## src/rtl/imem_refill_ctrl.sv

```systemverilog
// Refill responder for the 2-way multiword instruction cache.
// On a cache miss it fetches the 64-bit line from instruction memory one word at a
// time over a req/ack interface, then hands the line to the cache as a one-cycle
// Access_MM pulse. It also counts delivered and dropped refills.
module imem_refill_ctrl #(
  parameter int unsigned ADDR_W = 32,
  parameter int unsigned CNT_W  = 20
) (
  input  logic              CLK,
  input  logic              RESET,
  input  logic              HitWrite,
  input  logic              NOT_JUMPED,
  input  logic [ADDR_W-1:0] PC,
  output logic              MEM_REQ,
  output logic [ADDR_W-1:0] MEM_ADDR,
  input  logic              MEM_ACK,
  input  logic [31:0]       MEM_RDATA,
  output logic              Access_MM,
  output logic [63:0]       Data_MM,
  output logic              BUSY,
  output logic [CNT_W-1:0]  CNT_REFILL,
  output logic [CNT_W-1:0]  CNT_ABORT
);

  typedef enum logic [1:0] {
    StIdle,
    StRd0,
    StRd1,
    StDeliver
  } state_t;

  localparam logic [ADDR_W-1:0] WordBytes = ADDR_W'(4);
  localparam logic [CNT_W-1:0]  CntOne    = CNT_W'(1);

  state_t            state;
  logic [ADDR_W-1:0] line;
  logic              drop;

  // Line base of the missing fetch address; the byte offset within the line is irrelevant.
  logic [ADDR_W-1:0] line_base;
  logic [2:0]        unused_pc_offset;
  assign line_base        = {PC[ADDR_W-1:3], 3'b000};
  assign unused_pc_offset = PC[2:0];

  // A jump seen in the same cycle as the final ack must also suppress delivery.
  logic stale;
  assign stale = drop | ~NOT_JUMPED;

  // Refill FSM; every output is a register updated here.
  always_ff @(posedge CLK or posedge RESET) begin
    if (RESET) begin
      state      <= StIdle;
      line       <= '0;
      drop       <= 1'b0;
      MEM_REQ    <= 1'b0;
      MEM_ADDR   <= '0;
      Access_MM  <= 1'b0;
      Data_MM    <= '0;
      BUSY       <= 1'b0;
      CNT_REFILL <= '0;
      CNT_ABORT  <= '0;
    end else begin
      case (state)
        StIdle: begin
          if (!HitWrite && NOT_JUMPED) begin
            line     <= line_base;
            drop     <= 1'b0;
            MEM_REQ  <= 1'b1;
            MEM_ADDR <= line_base;
            BUSY     <= 1'b1;
            state    <= StRd0;
          end
        end

        StRd0: begin
          if (!NOT_JUMPED) begin
            drop <= 1'b1;
          end
          // The request stays up until acknowledged, even if the line went stale.
          if (MEM_ACK) begin
            Data_MM[63:32] <= MEM_RDATA;
            MEM_ADDR       <= line + WordBytes;
            state          <= StRd1;
          end
        end

        StRd1: begin
          if (!NOT_JUMPED) begin
            drop <= 1'b1;
          end
          if (MEM_ACK) begin
            Data_MM[31:0] <= MEM_RDATA;
            MEM_REQ       <= 1'b0;
            if (stale) begin
              CNT_ABORT <= CNT_ABORT + CntOne;
              BUSY      <= 1'b0;
              state     <= StIdle;
            end else begin
              Access_MM <= 1'b1;
              state     <= StDeliver;
            end
          end
        end

        StDeliver: begin
          Access_MM  <= 1'b0;
          CNT_REFILL <= CNT_REFILL + CntOne;
          BUSY       <= 1'b0;
          state      <= StIdle;
        end

        default: begin
          MEM_REQ   <= 1'b0;
          Access_MM <= 1'b0;
          BUSY      <= 1'b0;
          state     <= StIdle;
        end
      endcase
    end
  end

endmodule
```

## config.mk

```make
export PLATFORM = ihp-sg13g2
export DESIGN_NAME = imem_refill_ctrl
export DESIGN_NICKNAME = d
export VERILOG_FILES = /design/src/rtl/imem_refill_ctrl.sv
export SDC_FILE = /design/constraint.sdc
export NUM_CORES = 1
export LEC_CHECK = 0
export ABC_AREA = 1
export BUFFER_PORTS_ARGS = -buffer_cell sg13g2_buf_2
export CORE_MARGIN = 22
export CORE_UTILIZATION = 53
export DETAILED_ROUTE_END_ITERATION = 6
export GPL_TIMING_DRIVEN = 0
export PLACE_DENSITY = 0.85
export RECOVER_POWER = 100
export SLEW_MARGIN = 20
export SYNTH_ARGS = -nofsm -noshare
export SYNTH_HDL_FRONTEND = slang
export SYNTH_SLANG_ARGS = --single-unit
```

## constraint.sdc

```tcl
create_clock -name CLK -period 3.6 [get_ports CLK]
set_input_delay 0.18 -clock CLK [delete_from_list [all_inputs] [get_ports CLK]]
set_output_delay 0.18 -clock CLK [all_outputs]
set_load 0.05 [all_outputs]
```

==> flow_metrics.tcl, run 1 <==
set metrics [dict create \
    clock_power_share 0.244 \
    grt_pass1_wl_mm 48.2 \
    worst-endpoint-required_ps 3860 \
    drt-pass1-iter-count 4 \
    total_of_max_cap_violations 0 \
    std_cell_rows 41 \
    r2r.worst_path.cells 11 \
    route.detailed.wl_per_inst_um 28.6 \
    grt_antenna_before_repair 0 \
    postLayoutSetupSlackWorst_ps 1450 \
    rsz0062_at_grt "no" \
    syn_avg_cell_area_um2 17.6 \
    fin_max_slew_vios 0 \
    gate_count_of_the_mapped_netlist 733 \
    mappedNetlistArea_mm2 0.0129 \
    p_per_area_mw_per_mm2 458 \
    drt-vias-per-instance 5.60 \
    cp_max_fo 4 \
    cts.reportedPaths.clkPinSlew_ps 30 \
    yosysWarningCount 1 \
    layout-drive-gt1-share 0.107 \
    mostFrequentLayoutCells "sg13g2_buf_1 (240), sg13g2_dfrbpq_1 (169), sg13g2_nor2_1 (111)" \
    leakagePower_nw 558 \
    metal3RoutedLength_mm 13.7 \
    remaining_number_of_nets_flagged_by_the_antenna_check_after_routing 0 \
    drt_first_iter_violations 375 \
    synth.top_cells.by_area "sg13g2_dfrbpq_1 (64%), sg13g2_a21oi_1 (6.8%), sg13g2_nor2_1 (6.1%)" \
    post-synth-top-area-cell "sg13g2_dfrbpq_1" \
    num_vias 6260 \
    post-route-period-util 0.598 \
    slew_headroom 0.881 \
    n_antenna_cell 0 \
    port-buffer-count 202 \
    switching_share 0.327 \
    dp_hpwl_mm 22.5 \
    drv_fanout 1 \
    clk_root_buffer_cell "sg13g2_buf_8" \
    initial_core_util 0.535 \
    global_route.usage.total 0.108 \
    design.core.area_mm2 0.0241 \
    metal4_routed_length_um 867 \
    cts_max_level 5 \
    hold-path-cell-count 3 \
    vdd.ir_drop.worst_v 0.00528 \
    finalClockSkew_ps 6.38 \
    nWellTaps 0 \
    synth-seq-cells 169 \
    power.combinational.fraction 0.289 \
    place_ws_ps 1870 \
    nNetsFinal 1179 \
    die_ar_mm2 0.0400 \
    worst_skew_pair.late_latency_ps 370 \
    floorplan.die.height_um 200 \
    io_pins 208 \
    tns_ps 0 \
    grt_max_degree 17 \
    drt-metal2-wl_mm 17.4 \
    postCtsSetupRepairBufs 0 \
    n_fill_cell 1072 \
    most_frequent_standard_cell_in_the_layout_excluding_fill_and_tap_cells "sg13g2_buf_1" \
    clock-sinks 169 \
    die_x_um 200 \
    cts_inserted_buffers 49 \
    timing_worst_slew_pin_value_ps 298 \
    fin_crit_ps 2150 \
    hold_path_class "input pin to register" \
    wl_mm 31.9 \
    end_kind "register" \
    power.internal_mw 5.37 \
    place.gp.congestion 0.597 \
    clk_path_buf_depth 3 \
    cts_tree "built" \
    post-route-drc-count 0 \
    power.sequential.fraction 0.467 \
    worst_ep_arrival_time_ps 2410 \
    setup_violating_endpoint_count_in_the_final_report 0 \
    final-hold-violation-count 0 \
    crit_path_start_kind "register" \
    area.growth.synth_to_final_pct 35.0 \
    overflow 0 \
    criticalPathCategory "register to register" \
    switchingPower_mw 2.61 \
    violations_in_the_final_reports "max-fanout violations" \
    synth_sequential_area_ratio 0.642 \
    maxClockFrequency_ghz 0.464 \
    netlist-cell-type-count 20 \
    via_count_of_the_first_global_routing_pass 6565 \
    synth_top_cell_area_share 0.642 \
    run_status "finished, violations left" \
]
## critical path, cell delays in order, from the launching register on
cell and delay (ps):
sg13g2_dfrbpq_1 210, sg13g2_nand2_1 80, sg13g2_nor2_1 130, sg13g2_nand4_1 190, sg13g2_nor3_1 240, sg13g2_nand4_1 220, sg13g2_nor3_1 290, sg13g2_nand3_1 280
sg13g2_nor2_1 180, sg13g2_nand2_1 110, sg13g2_nand2_1 60, sg13g2_nand2_2 40
## registers in the layout, summed over array words and instances (netlist names)
register and count:
line 29, drop 1, MEM_ADDR 30, state 2, Data_MM 64, CNT_REFILL 20, CNT_ABORT 20, BUSY 1
Access_MM 1, MEM_REQ 1
## power groups by stage
stage	Sequential, mW	Clock (mW)	Combinational (mW)
detailed placement	3.73	0	2.36
finish	3.72	1.95	2.30
floorplan	4.59	0	0.669
global route	3.77	2.04	2.49
global placement	3.74	0	2.23
CTS	3.72	1.94	2.40
## final timing paths
path	slack, ps	end	from
max	1450	CNT_REFILL[18]$_DFFE_PP0P_	CNT_REFILL[0]$_DFFE_PP0P_
min	10	Data_MM[41]$_DFFE_PP0P_	MEM_RDATA[9]
max reg2reg	1450	CNT_REFILL[18]$_DFFE_PP0P_	CNT_REFILL[0]$_DFFE_PP0P_
min reg2reg	290	Data_MM[50]$_DFFE_PP0P_	Data_MM[50]$_DFFE_PP0P_
max in group asynchronous	2600	Data_MM[11]$_DFFE_PP0P_	RESET
min in group asynchronous	310	CNT_ABORT[7]$_DFFE_PP0P_	RESET
## cells in the mapped netlist
cell type	n
sg13g2_nor2_2	3
sg13g2_buf_1	38
sg13g2_nand2_1	85
sg13g2_a21o_1	3
sg13g2_o21ai_1	65
sg13g2_inv_1	89
sg13g2_xor2_1	9
sg13g2_dfrbpq_1	169
sg13g2_nand2_2	6
sg13g2_tielo	1
sg13g2_xnor2_1	24
sg13g2_nor2_1	108
sg13g2_nor2b_1	7
sg13g2_and2_1	1
sg13g2_inv_2	1
sg13g2_nor3_1	10
sg13g2_nand4_1	4
sg13g2_a21oi_1	96
sg13g2_nor3_2	5
sg13g2_nand3_1	9
## per-stage QoR
| step | power, mW | hold slack [ps] | area (µm²) | utilization | std cells |
|---|---|---|---|---|---|
| final | 7.98 | 14.5 | 17400 | 0.722 | 1117 |
| after global routing | 8.30 | 1.73 | 17400 | 0.722 | 1117 |
| after CTS | 8.06 | 0.591 | 17700 | 0.735 | 1117 |
| after detailed placement | 6.08 | 281 | 15200 | 0.631 | 1001 |
| after global placement | 5.97 | 277 | 14700 | 0.612 | 936 |
| after floorplan | 5.26 | 270 | 12900 | - | 734 |
## routing by layer
layer / vias to the layer above / global-route usage / part of all wire
Metal4: 0 / 0.00349 / 0.027
Metal2: 2890 / 0.282 / 0.54
Metal1: 3225 / - / -
Metal3: 145 / 0.161 / 0.43
Metal5: - / 0 / 0
## what timing repair did
action	CTS	global route
hold endpoints to repair	82	0
endpoints found under the setup margin	0	0
gates resized for setup	0	0
hold buffers	58	0
## layout make-up
class | instances | area, µm² | share of cell area
Buffer | 38 | 276 | 0.0158
Timing Repair Buffer | 325 | 3000 | 0.172
Sequential cell | 169 | 8280 | 0.476
Clock buffer | 49 | 1500 | 0.0864
Clock inverter | 9 | 49.0 | 0.00281
Multi-Input combinational cell | 435 | 3790 | 0.218
Tie cell | 2 | 14.5 | 0.000834
Inverter | 90 | 492 | 0.0282
## cell families after synthesis
kind of cell              synth area share
buffers and inverters               0.0595
DFF                                  0.642
xor gates and xnor gates            0.0371
and+or+nand+nor                      0.145
AOI/OAI and AO/OA                    0.116
other                             0.000563
Note: power is estimated with default switching activity, not from simulation.
==> run 2: changes to the inputs <==
--- a/config.mk
+++ b/config.mk
@@ -5,13 +5,13 @@
 export SDC_FILE = /design/constraint.sdc
 export NUM_CORES = 1
 export LEC_CHECK = 0
-export ABC_AREA = 1
+export ABC_AREA = 0
 export BUFFER_PORTS_ARGS = -buffer_cell sg13g2_buf_2
 export CORE_MARGIN = 22
-export CORE_UTILIZATION = 53
+export CORE_UTILIZATION = 47
 export DETAILED_ROUTE_END_ITERATION = 6
 export GPL_TIMING_DRIVEN = 0
-export PLACE_DENSITY = 0.85
+export PLACE_DENSITY = 0.8
 export RECOVER_POWER = 100
 export SLEW_MARGIN = 20
 export SYNTH_ARGS = -nofsm -noshare
==> constraint.sdc (replaced) <==
create_clock -name CLK -period 1.98 [get_ports CLK]
set_input_delay 0.099 -clock CLK [delete_from_list [all_inputs] [get_ports CLK]]
set_output_delay 0.099 -clock CLK [all_outputs]
set_load 0.05 [all_outputs]
==> run 2 against run 1 <==
  * The run still ends with max-fanout violations unresolved
  * Global-route usage down 1.8 points
  * Area after synthesis is 1.4% lower
  * Die area rose by 8.7%
  * Core utilization decreased by 7.5 points
  * Critical endpoint is now MEM_ADDR[5]$_DFFE_PP0P_
  * Highest routed layer unchanged
==> flow_metrics.tcl, run 2 <==
set metrics [dict create \
    run_status "finished, violations left" \
    violations_in_the_final_reports "max-fanout violations" \
    drt-metal2-wl_mm 15.7 \
    slew_headroom 0.846 \
    n_antenna_cell 0 \
    design_power_total_mw 14.8 \
    clk_root_buffer_cell "sg13g2_buf_8" \
    remaining_number_of_nets_flagged_by_the_antenna_check_after_routing 0 \
    worst_skew_pair.late_latency_ps 370 \
    post-synth-top-area-cell "sg13g2_dfrbpq_1" \
    dp_hpwl_mm 21.3 \
    mappedNetlistArea_mm2 0.0127 \
    die_x_um 209 \
    power.sequential.fraction 0.473 \
    initial_core_util 0.477 \
    tns_ps 0 \
    syn_avg_cell_area_um2 26.7 \
    r2r.worst_path.cells 12 \
    most_frequent_standard_cell_in_the_layout_excluding_fill_and_tap_cells "sg13g2_buf_1" \
    grt_pass1_wl_mm 43.5 \
    crit_path_start_kind "register" \
    finish.utilization 0.647 \
    gate_count_of_the_mapped_netlist 477 \
    cts.reportedPaths.clkPinSlew_ps 30 \
    nNetsFinal 915 \
    std_cell_rows 43 \
    worst_r2r_dst "MEM_ADDR[5]$_DFFE_PP0P_" \
    synth.top_cells.by_area "sg13g2_dfrbpq_1 (65%), sg13g2_mux2_1 (22%), sg13g2_xnor2_1 (3.4%)" \
    setup_violating_endpoint_count_in_the_final_report 0 \
    clock-sinks 169 \
    reg_top3 "Data_MM (64), MEM_ADDR (30), line (29)" \
    rsz0062_at_grt "no" \
    post-route-drc-count 0 \
    timing.hold.worst_endpoint "CNT_ABORT[19]$_DFFE_PP0P_" \
    end_kind "register" \
    drt-pass1-iter-count 4 \
    die_ar_mm2 0.0435 \
    nWellTaps 0 \
    fin_max_slew_vios 0 \
    worst_r2r_startpoint "state[0]$_DFFE_PP0P_" \
    cts_inserted_buffers 49 \
    largest_register "Data_MM" \
    place.gp.congestion 0.588 \
    hold-path-cell-count 1 \
    route.detailed.wl_per_inst_um 34.4 \
    netlist-cell-type-count 26 \
    setup.worst_path.start "state[0]$_DFFE_PP0P_" \
    drt_first_iter_violations 207 \
    port-buffer-count 202 \
    reg2reg_setup_slack_ps 180 \
    p_per_area_mw_per_mm2 858 \
    grt_max_degree 17 \
    wl_mm 29.4 \
    mostFrequentLayoutCells "sg13g2_buf_1 (204), sg13g2_dfrbpq_1 (169), sg13g2_mux2_1 (151)" \
    final-hold-violation-count 0 \
    placed_area_mm2 0.0149 \
    timing_worst_slew_pin_value_ps 387 \
    cts_tree "built" \
    postSynth.topFlopCell "sg13g2_dfrbpq_1" \
    clock_power_share 0.238 \
    cts_max_level 5 \
    finalClockSkew_ps 4.43 \
    clk_path_buf_depth 3 \
    area.growth.synth_to_final_pct 35.7 \
    final_cell_area_mm2 0.0173 \
    synth_sequential_area_ratio 0.651 \
    layout-drive-gt1-share 0.147 \
    dominant_cell_by_count_in_the_synthesized_netlist "sg13g2_dfrbpq_1" \
    yosysWarningCount 1 \
    drt-vias-per-instance 5.92 \
    synth_top_cell_area_share 0.651 \
    floorplan.die.height_um 209 \
    power.combinational.fraction 0.289 \
    num_vias 5046 \
    leakagePower_nw 743 \
    overflow 0 \
    fin_crit_ps 1800 \
    switchingPower_mw 4.36 \
    post-route-period-util 0.910 \
    maxClockFrequency_ghz 0.555 \
    postCtsSetupRepairBufs 0 \
    drv_fanout 1 \
    switching_share 0.295 \
    hold_path_class "register to register" \
    via_count_of_the_first_global_routing_pass 5524 \
    worst_ep_arrival_time_ps 2050 \
    io_pins 208 \
    grt_antenna_before_repair 0 \
    worst-endpoint-required_ps 2230 \
    global_route.usage.total 0.0904 \
    largest_register_ffs 64 \
    power.internal_mw 10.5 \
    metal4_routed_length_um 698 \
    synth-seq-cells 169 \
    total_of_max_cap_violations 0 \
    metal3RoutedLength_mm 12.9 \
    fin_worst_hold_slack_ps 275 \
    cp_max_fo 8 \
    design.core.area_mm2 0.0267 \
    dr.max_layer_used "Metal4" \
    top_cell_types_by_occurrence_after_synthesis "sg13g2_dfrbpq_1 (169), sg13g2_mux2_1 (151), sg13g2_xnor2_1 (30)" \
    vdd.ir_drop.worst_v 0.00730 \
    criticalPathCategory "register to register" \
    timing.hold.worst.start "CNT_ABORT[19]$_DFFE_PP0P_" \
]
==> run 2: timing repair <==
action | 4_1_cts | 5_1_grt
hold buffers | 65 | 0
hold endpoints to repair | 96 | 0
gates resized for setup | 1 | 1
pin swaps | 0 | 0
endpoints found under the setup margin | 8 | 8
==> run 2: power groups by stage <==
stage	Clock [mW]	Sequential, mW	Combinational, mW
after floorplan	0	8.65	1.42
after global placement	0	7.00	4.31
after detailed placement	0	7.02	4.47
after CTS	3.55	7.02	4.55
after global routing	3.72	7.11	4.51
final	3.52	7.01	4.28
==> run 2: area by class of cell <==
class | instances | area, µm²
buffer | 26 | 247
clock buffer | 49 | 1500
clock inverter | 9 | 49.0
fill | 1214 | 9410
inverter | 7 | 38.1
multi-input combinational | 274 | 4130
sequential | 169 | 8280
tie | 2 | 14.5
timing repair buffer | 317 | 3010
==> run 2: how the worst max path moves through the flow <==
stage	endpoint	cells after the start	slack [ps]
2_1_floorplan	Access_MM$_DFFE_PP0P_	1	210
3_3_place_gp	line[18]$_DFFE_PP0P_	2	-350
3_5_place_dp	MEM_ADDR[7]$_DFFE_PP0P_	12	-60
4_1_cts	MEM_ADDR[7]$_DFFE_PP0P_	12	40
5_1_grt	MEM_ADDR[7]$_DFFE_PP0P_	12	30
6_report	MEM_ADDR[5]$_DFFE_PP0P_	12	180
==> run 2: kinds of logic after synthesis <==
logic type / after synthesis / share of synthesized area
DFF: 169 / 0.651
muxes: 151 / 0.215
and+or+nand+nor: 71 / 0.0549
xor gates and xnor gates: 40 / 0.0456
buffers and inverters: 33 / 0.0240
AOI/OAI and AO/OA: 12 / 0.00912
other: 1 / 0.000570
==> run 2: critical path, cell delays in order (launching register included) <==
cell	delay, ps
sg13g2_dfrbpq_1	180
sg13g2_buf_8	70
sg13g2_buf_1	150
sg13g2_nor2b_1	130
sg13g2_buf_1	100
sg13g2_nand2_1	60
sg13g2_buf_2	140
sg13g2_nand2_1	80
sg13g2_buf_4	110
sg13g2_buf_2	150
sg13g2_buf_4	140
sg13g2_buf_2	160
sg13g2_mux2_1	200
==> run 2: metrics by stage <==
| stage | cells | setup WS (ps) |
|---|---|---|
| after floorplan | 478 | 210 |
| after global placement | 680 | -350 |
| after detailed placement | 730 | -59.8 |
| after CTS | 853 | 39.4 |
| after global routing | 853 | 29.3 |
| final | 853 | 178 |
==> run 2: routing by layer <==
metal | GRT usage | up-vias
Metal1 | - | 2554
Metal2 | 0.232 | 2404
Metal3 | 0.139 | 88
Metal4 | 0.00155 | 0
Metal5 | 0 | -
==> run 3: changes to the inputs <==
--- a/config.mk
+++ b/config.mk
@@ -6,12 +6,12 @@
 export NUM_CORES = 1
 export LEC_CHECK = 0
 export ABC_AREA = 0
-export BUFFER_PORTS_ARGS = -buffer_cell sg13g2_buf_2
 export CORE_MARGIN = 22
-export CORE_UTILIZATION = 47
+export CORE_UTILIZATION = 55
 export DETAILED_ROUTE_END_ITERATION = 6
+export DONT_BUFFER_PORTS = 1
 export GPL_TIMING_DRIVEN = 0
-export PLACE_DENSITY = 0.8
+export PLACE_DENSITY = 0.81
 export RECOVER_POWER = 100
 export SLEW_MARGIN = 20
 export SYNTH_ARGS = -nofsm -noshare
==> run 3 against run 2 <==
  * The run still ends with max-fanout violations unresolved
  * Largest cell class unchanged
  * Cell count down 23%
  * Highest routed layer unchanged
  * Register-to-register slack worse by 20 ps
  * Power is 3.4% lower
==> flow_metrics.tcl, run 3 (synthesis gave the netlist of run 2 again) <==
set metrics [dict create \
    largest_register "Data_MM" \
    n_fill_cell 874 \
    area_of_all_sequential_standard_cells_mm2 0.00828 \
    power.combinational.fraction 0.127 \
    cp_max_fo 8 \
    cts_tree "built" \
    io_pins 208 \
    most_frequent_standard_cell_in_the_layout_excluding_fill_and_tap_cells "sg13g2_dfrbpq_1" \
    clock-sinks 169 \
    global_route.usage.total 0.0923 \
    wl_mm 26.2 \
    drt-pass1-iter-count 4 \
    worst_r2r_startpoint "state[0]$_DFFE_PP0P_" \
    violations_in_the_final_reports "max-fanout violations" \
    leakagePower_nw 612 \
    metal3RoutedLength_mm 10.8 \
    vdd.ir_drop.worst_v 0.00944 \
    floorplan.die.height_um 196 \
    place.detailed.instances 529 \
    initial_core_util 0.555 \
    reg2reg_setup_slack_ps 160 \
    final_cell_area_mm2 0.0157 \
    cts_inserted_buffers 49 \
    design.core.area_mm2 0.0229 \
    post-route-period-util 0.918 \
    cts.reportedPaths.clkPinSlew_ps 30 \
    place.gp.congestion 0.582 \
    area.growth.synth_to_final_pct 23.3 \
    switchingPower_mw 4.19 \
    finalClockSkew_ps 13.0 \
    setup_violating_endpoint_count_in_the_final_report 0 \
    nWellTaps 0 \
    mostFrequentLayoutCells "sg13g2_dfrbpq_1 (169), sg13g2_mux2_1 (151), sg13g2_buf_1 (69)" \
    grt_pass1_wl_mm 39.2 \
    largest_register_ffs 64 \
    total_of_max_cap_violations 0 \
    grt_antenna_before_repair 0 \
    overflow 0 \
    drt-metal2-wl_mm 15.1 \
    end_kind "register" \
    p_per_area_mw_per_mm2 911 \
    drt-vias-per-instance 6.60 \
    placed_area_mm2 0.0131 \
    worst_ep_arrival_time_ps 2070 \
    metal4_routed_length_um 278 \
    layout-drive-gt1-share 0.0904 \
    n_antenna_cell 0 \
    power.internal_mw 10.1 \
    port-buffer-count 0 \
    power.sequential.fraction 0.628 \
    num_vias 4311 \
    cts_max_level 5 \
    clk_root_buffer_cell "sg13g2_buf_8" \
    hold-path-cell-count 3 \
    timing.hold.worst_endpoint "Access_MM$_DFFE_PP0P_" \
    fin_crit_ps 1820 \
    r2r.worst_path.cells 12 \
    dp_hpwl_mm 19.4 \
    postCtsSetupRepairBufs 0 \
    grt_max_degree 17 \
    clk_path_buf_depth 3 \
    route.detailed.wl_per_inst_um 40.2 \
    crit_path_start_kind "register" \
    worst_skew_pair.late_latency_ps 370 \
    post-route-drc-count 0 \
    drt_first_iter_violations 254 \
    clock_power_share 0.245 \
    nNetsFinal 715 \
    post_layout_nonfiller_instances 653 \
    fin_max_slew_vios 0 \
    drv_fanout 1 \
    reg_top3 "Data_MM (64), MEM_ADDR (30), line (29)" \
    hold_path_class "input pin to register" \
    run_status "finished, violations left" \
    slew_headroom 0.856 \
    worst_r2r_dst "MEM_ADDR[7]$_DFFE_PP0P_" \
    timing_worst_slew_pin_value_ps 362 \
    die_ar_mm2 0.0385 \
    final-hold-violation-count 0 \
    timing.hold.worst.start "NOT_JUMPED" \
    worst-endpoint-required_ps 2230 \
    die_x_um 196 \
    maxClockFrequency_ghz 0.550 \
    finish.utilization 0.684 \
    via_count_of_the_first_global_routing_pass 4714 \
    remaining_number_of_nets_flagged_by_the_antenna_check_after_routing 0 \
    tns_ps 0 \
    rsz0062_at_grt "no" \
    criticalPathCategory "register to register" \
    multiInputGateArea_mm2 0.00414 \
    std_cell_rows 40 \
    switching_share 0.293 \
]
[run 3: per-layer routing]
| metal | vias up | track usage | part of all wire |
|---|---|---|---|
| Metal1 | 2158 | - | - |
| Metal2 | 2106 | 0.246 | 0.58 |
| Metal3 | 47 | 0.136 | 0.41 |
| Metal4 | 0 | 0 | 0.011 |
| Metal5 | - | 0 | 0 |
[run 3: worst max-delay path, stage by stage (launching register included)]
cell and delay [ps]:
sg13g2_dfrbpq_1 190, sg13g2_buf_8 80, sg13g2_buf_1 140, sg13g2_nor2b_1 130, sg13g2_buf_2 100, sg13g2_nand2_1 50, sg13g2_buf_2 140, sg13g2_nand2_1 80
sg13g2_buf_4 120, sg13g2_buf_2 160, sg13g2_buf_1 150, sg13g2_buf_2 170, sg13g2_mux2_1 190
[run 3: power by group through the flow]
stage	combinational (mW)	clock (mW)	sequential, mW
6_report	1.82	3.51	8.98
3_3_place_gp	1.58	0	9.02
5_1_grt	1.98	3.70	9.12
2_1_floorplan	1.42	0	8.65
3_5_place_dp	1.72	0	9.03
4_1_cts	1.82	3.53	9.01
[run 3: final cells by class]
class                      count  share of cell area
buffer                        26              0.0143
clock buffer                  49              0.0958
clock inverter                 9             0.00312
inverter                       7             0.00243
multi-input combinational    274               0.263
sequential                   169               0.527
tie                            2            0.000925
timing repair buffer         117              0.0925
[run 3: worst max-delay path by stage]
stage / to / slack (ps) / startpoint
4_1_cts: MEM_ADDR[5]$_DFFE_PP0P_ / 80 / state[0]$_DFFE_PP0P_
3_3_place_gp: MEM_ADDR[20]$_DFFE_PP0P_ / -200 / RESET
5_1_grt: CNT_REFILL[14]$_DFFE_PP0P_ / 40 / state[1]$_DFFE_PP0P_
2_1_floorplan: Access_MM$_DFFE_PP0P_ / 210 / RESET
6_report: MEM_ADDR[7]$_DFFE_PP0P_ / 160 / state[0]$_DFFE_PP0P_
3_5_place_dp: MEM_ADDR[5]$_DFFE_PP0P_ / -30 / state[0]$_DFFE_PP0P_
[run 3: through the flow]
| stage | hold WS (ps) | worst slack, ps | power (mW) |
|---|---|---|---|
| after CTS | 8.52 | 80.6 | 14.4 |
| final | 40.7 | 162 | 14.3 |
| after floorplan | 204 | 210 | 10.1 |
| after global placement | 216 | -203 | 10.6 |
| after detailed placement | 224 | -30.5 | 10.7 |
| after global routing | 62.0 | 37.8 | 14.8 |
[run 3: repair_timing]
action	CTS	global route
endpoints found under the setup margin	8	6
cloned	0	0
hold endpoints to repair	126	0
hold buffers	66	0
gates resized for setup	1	1
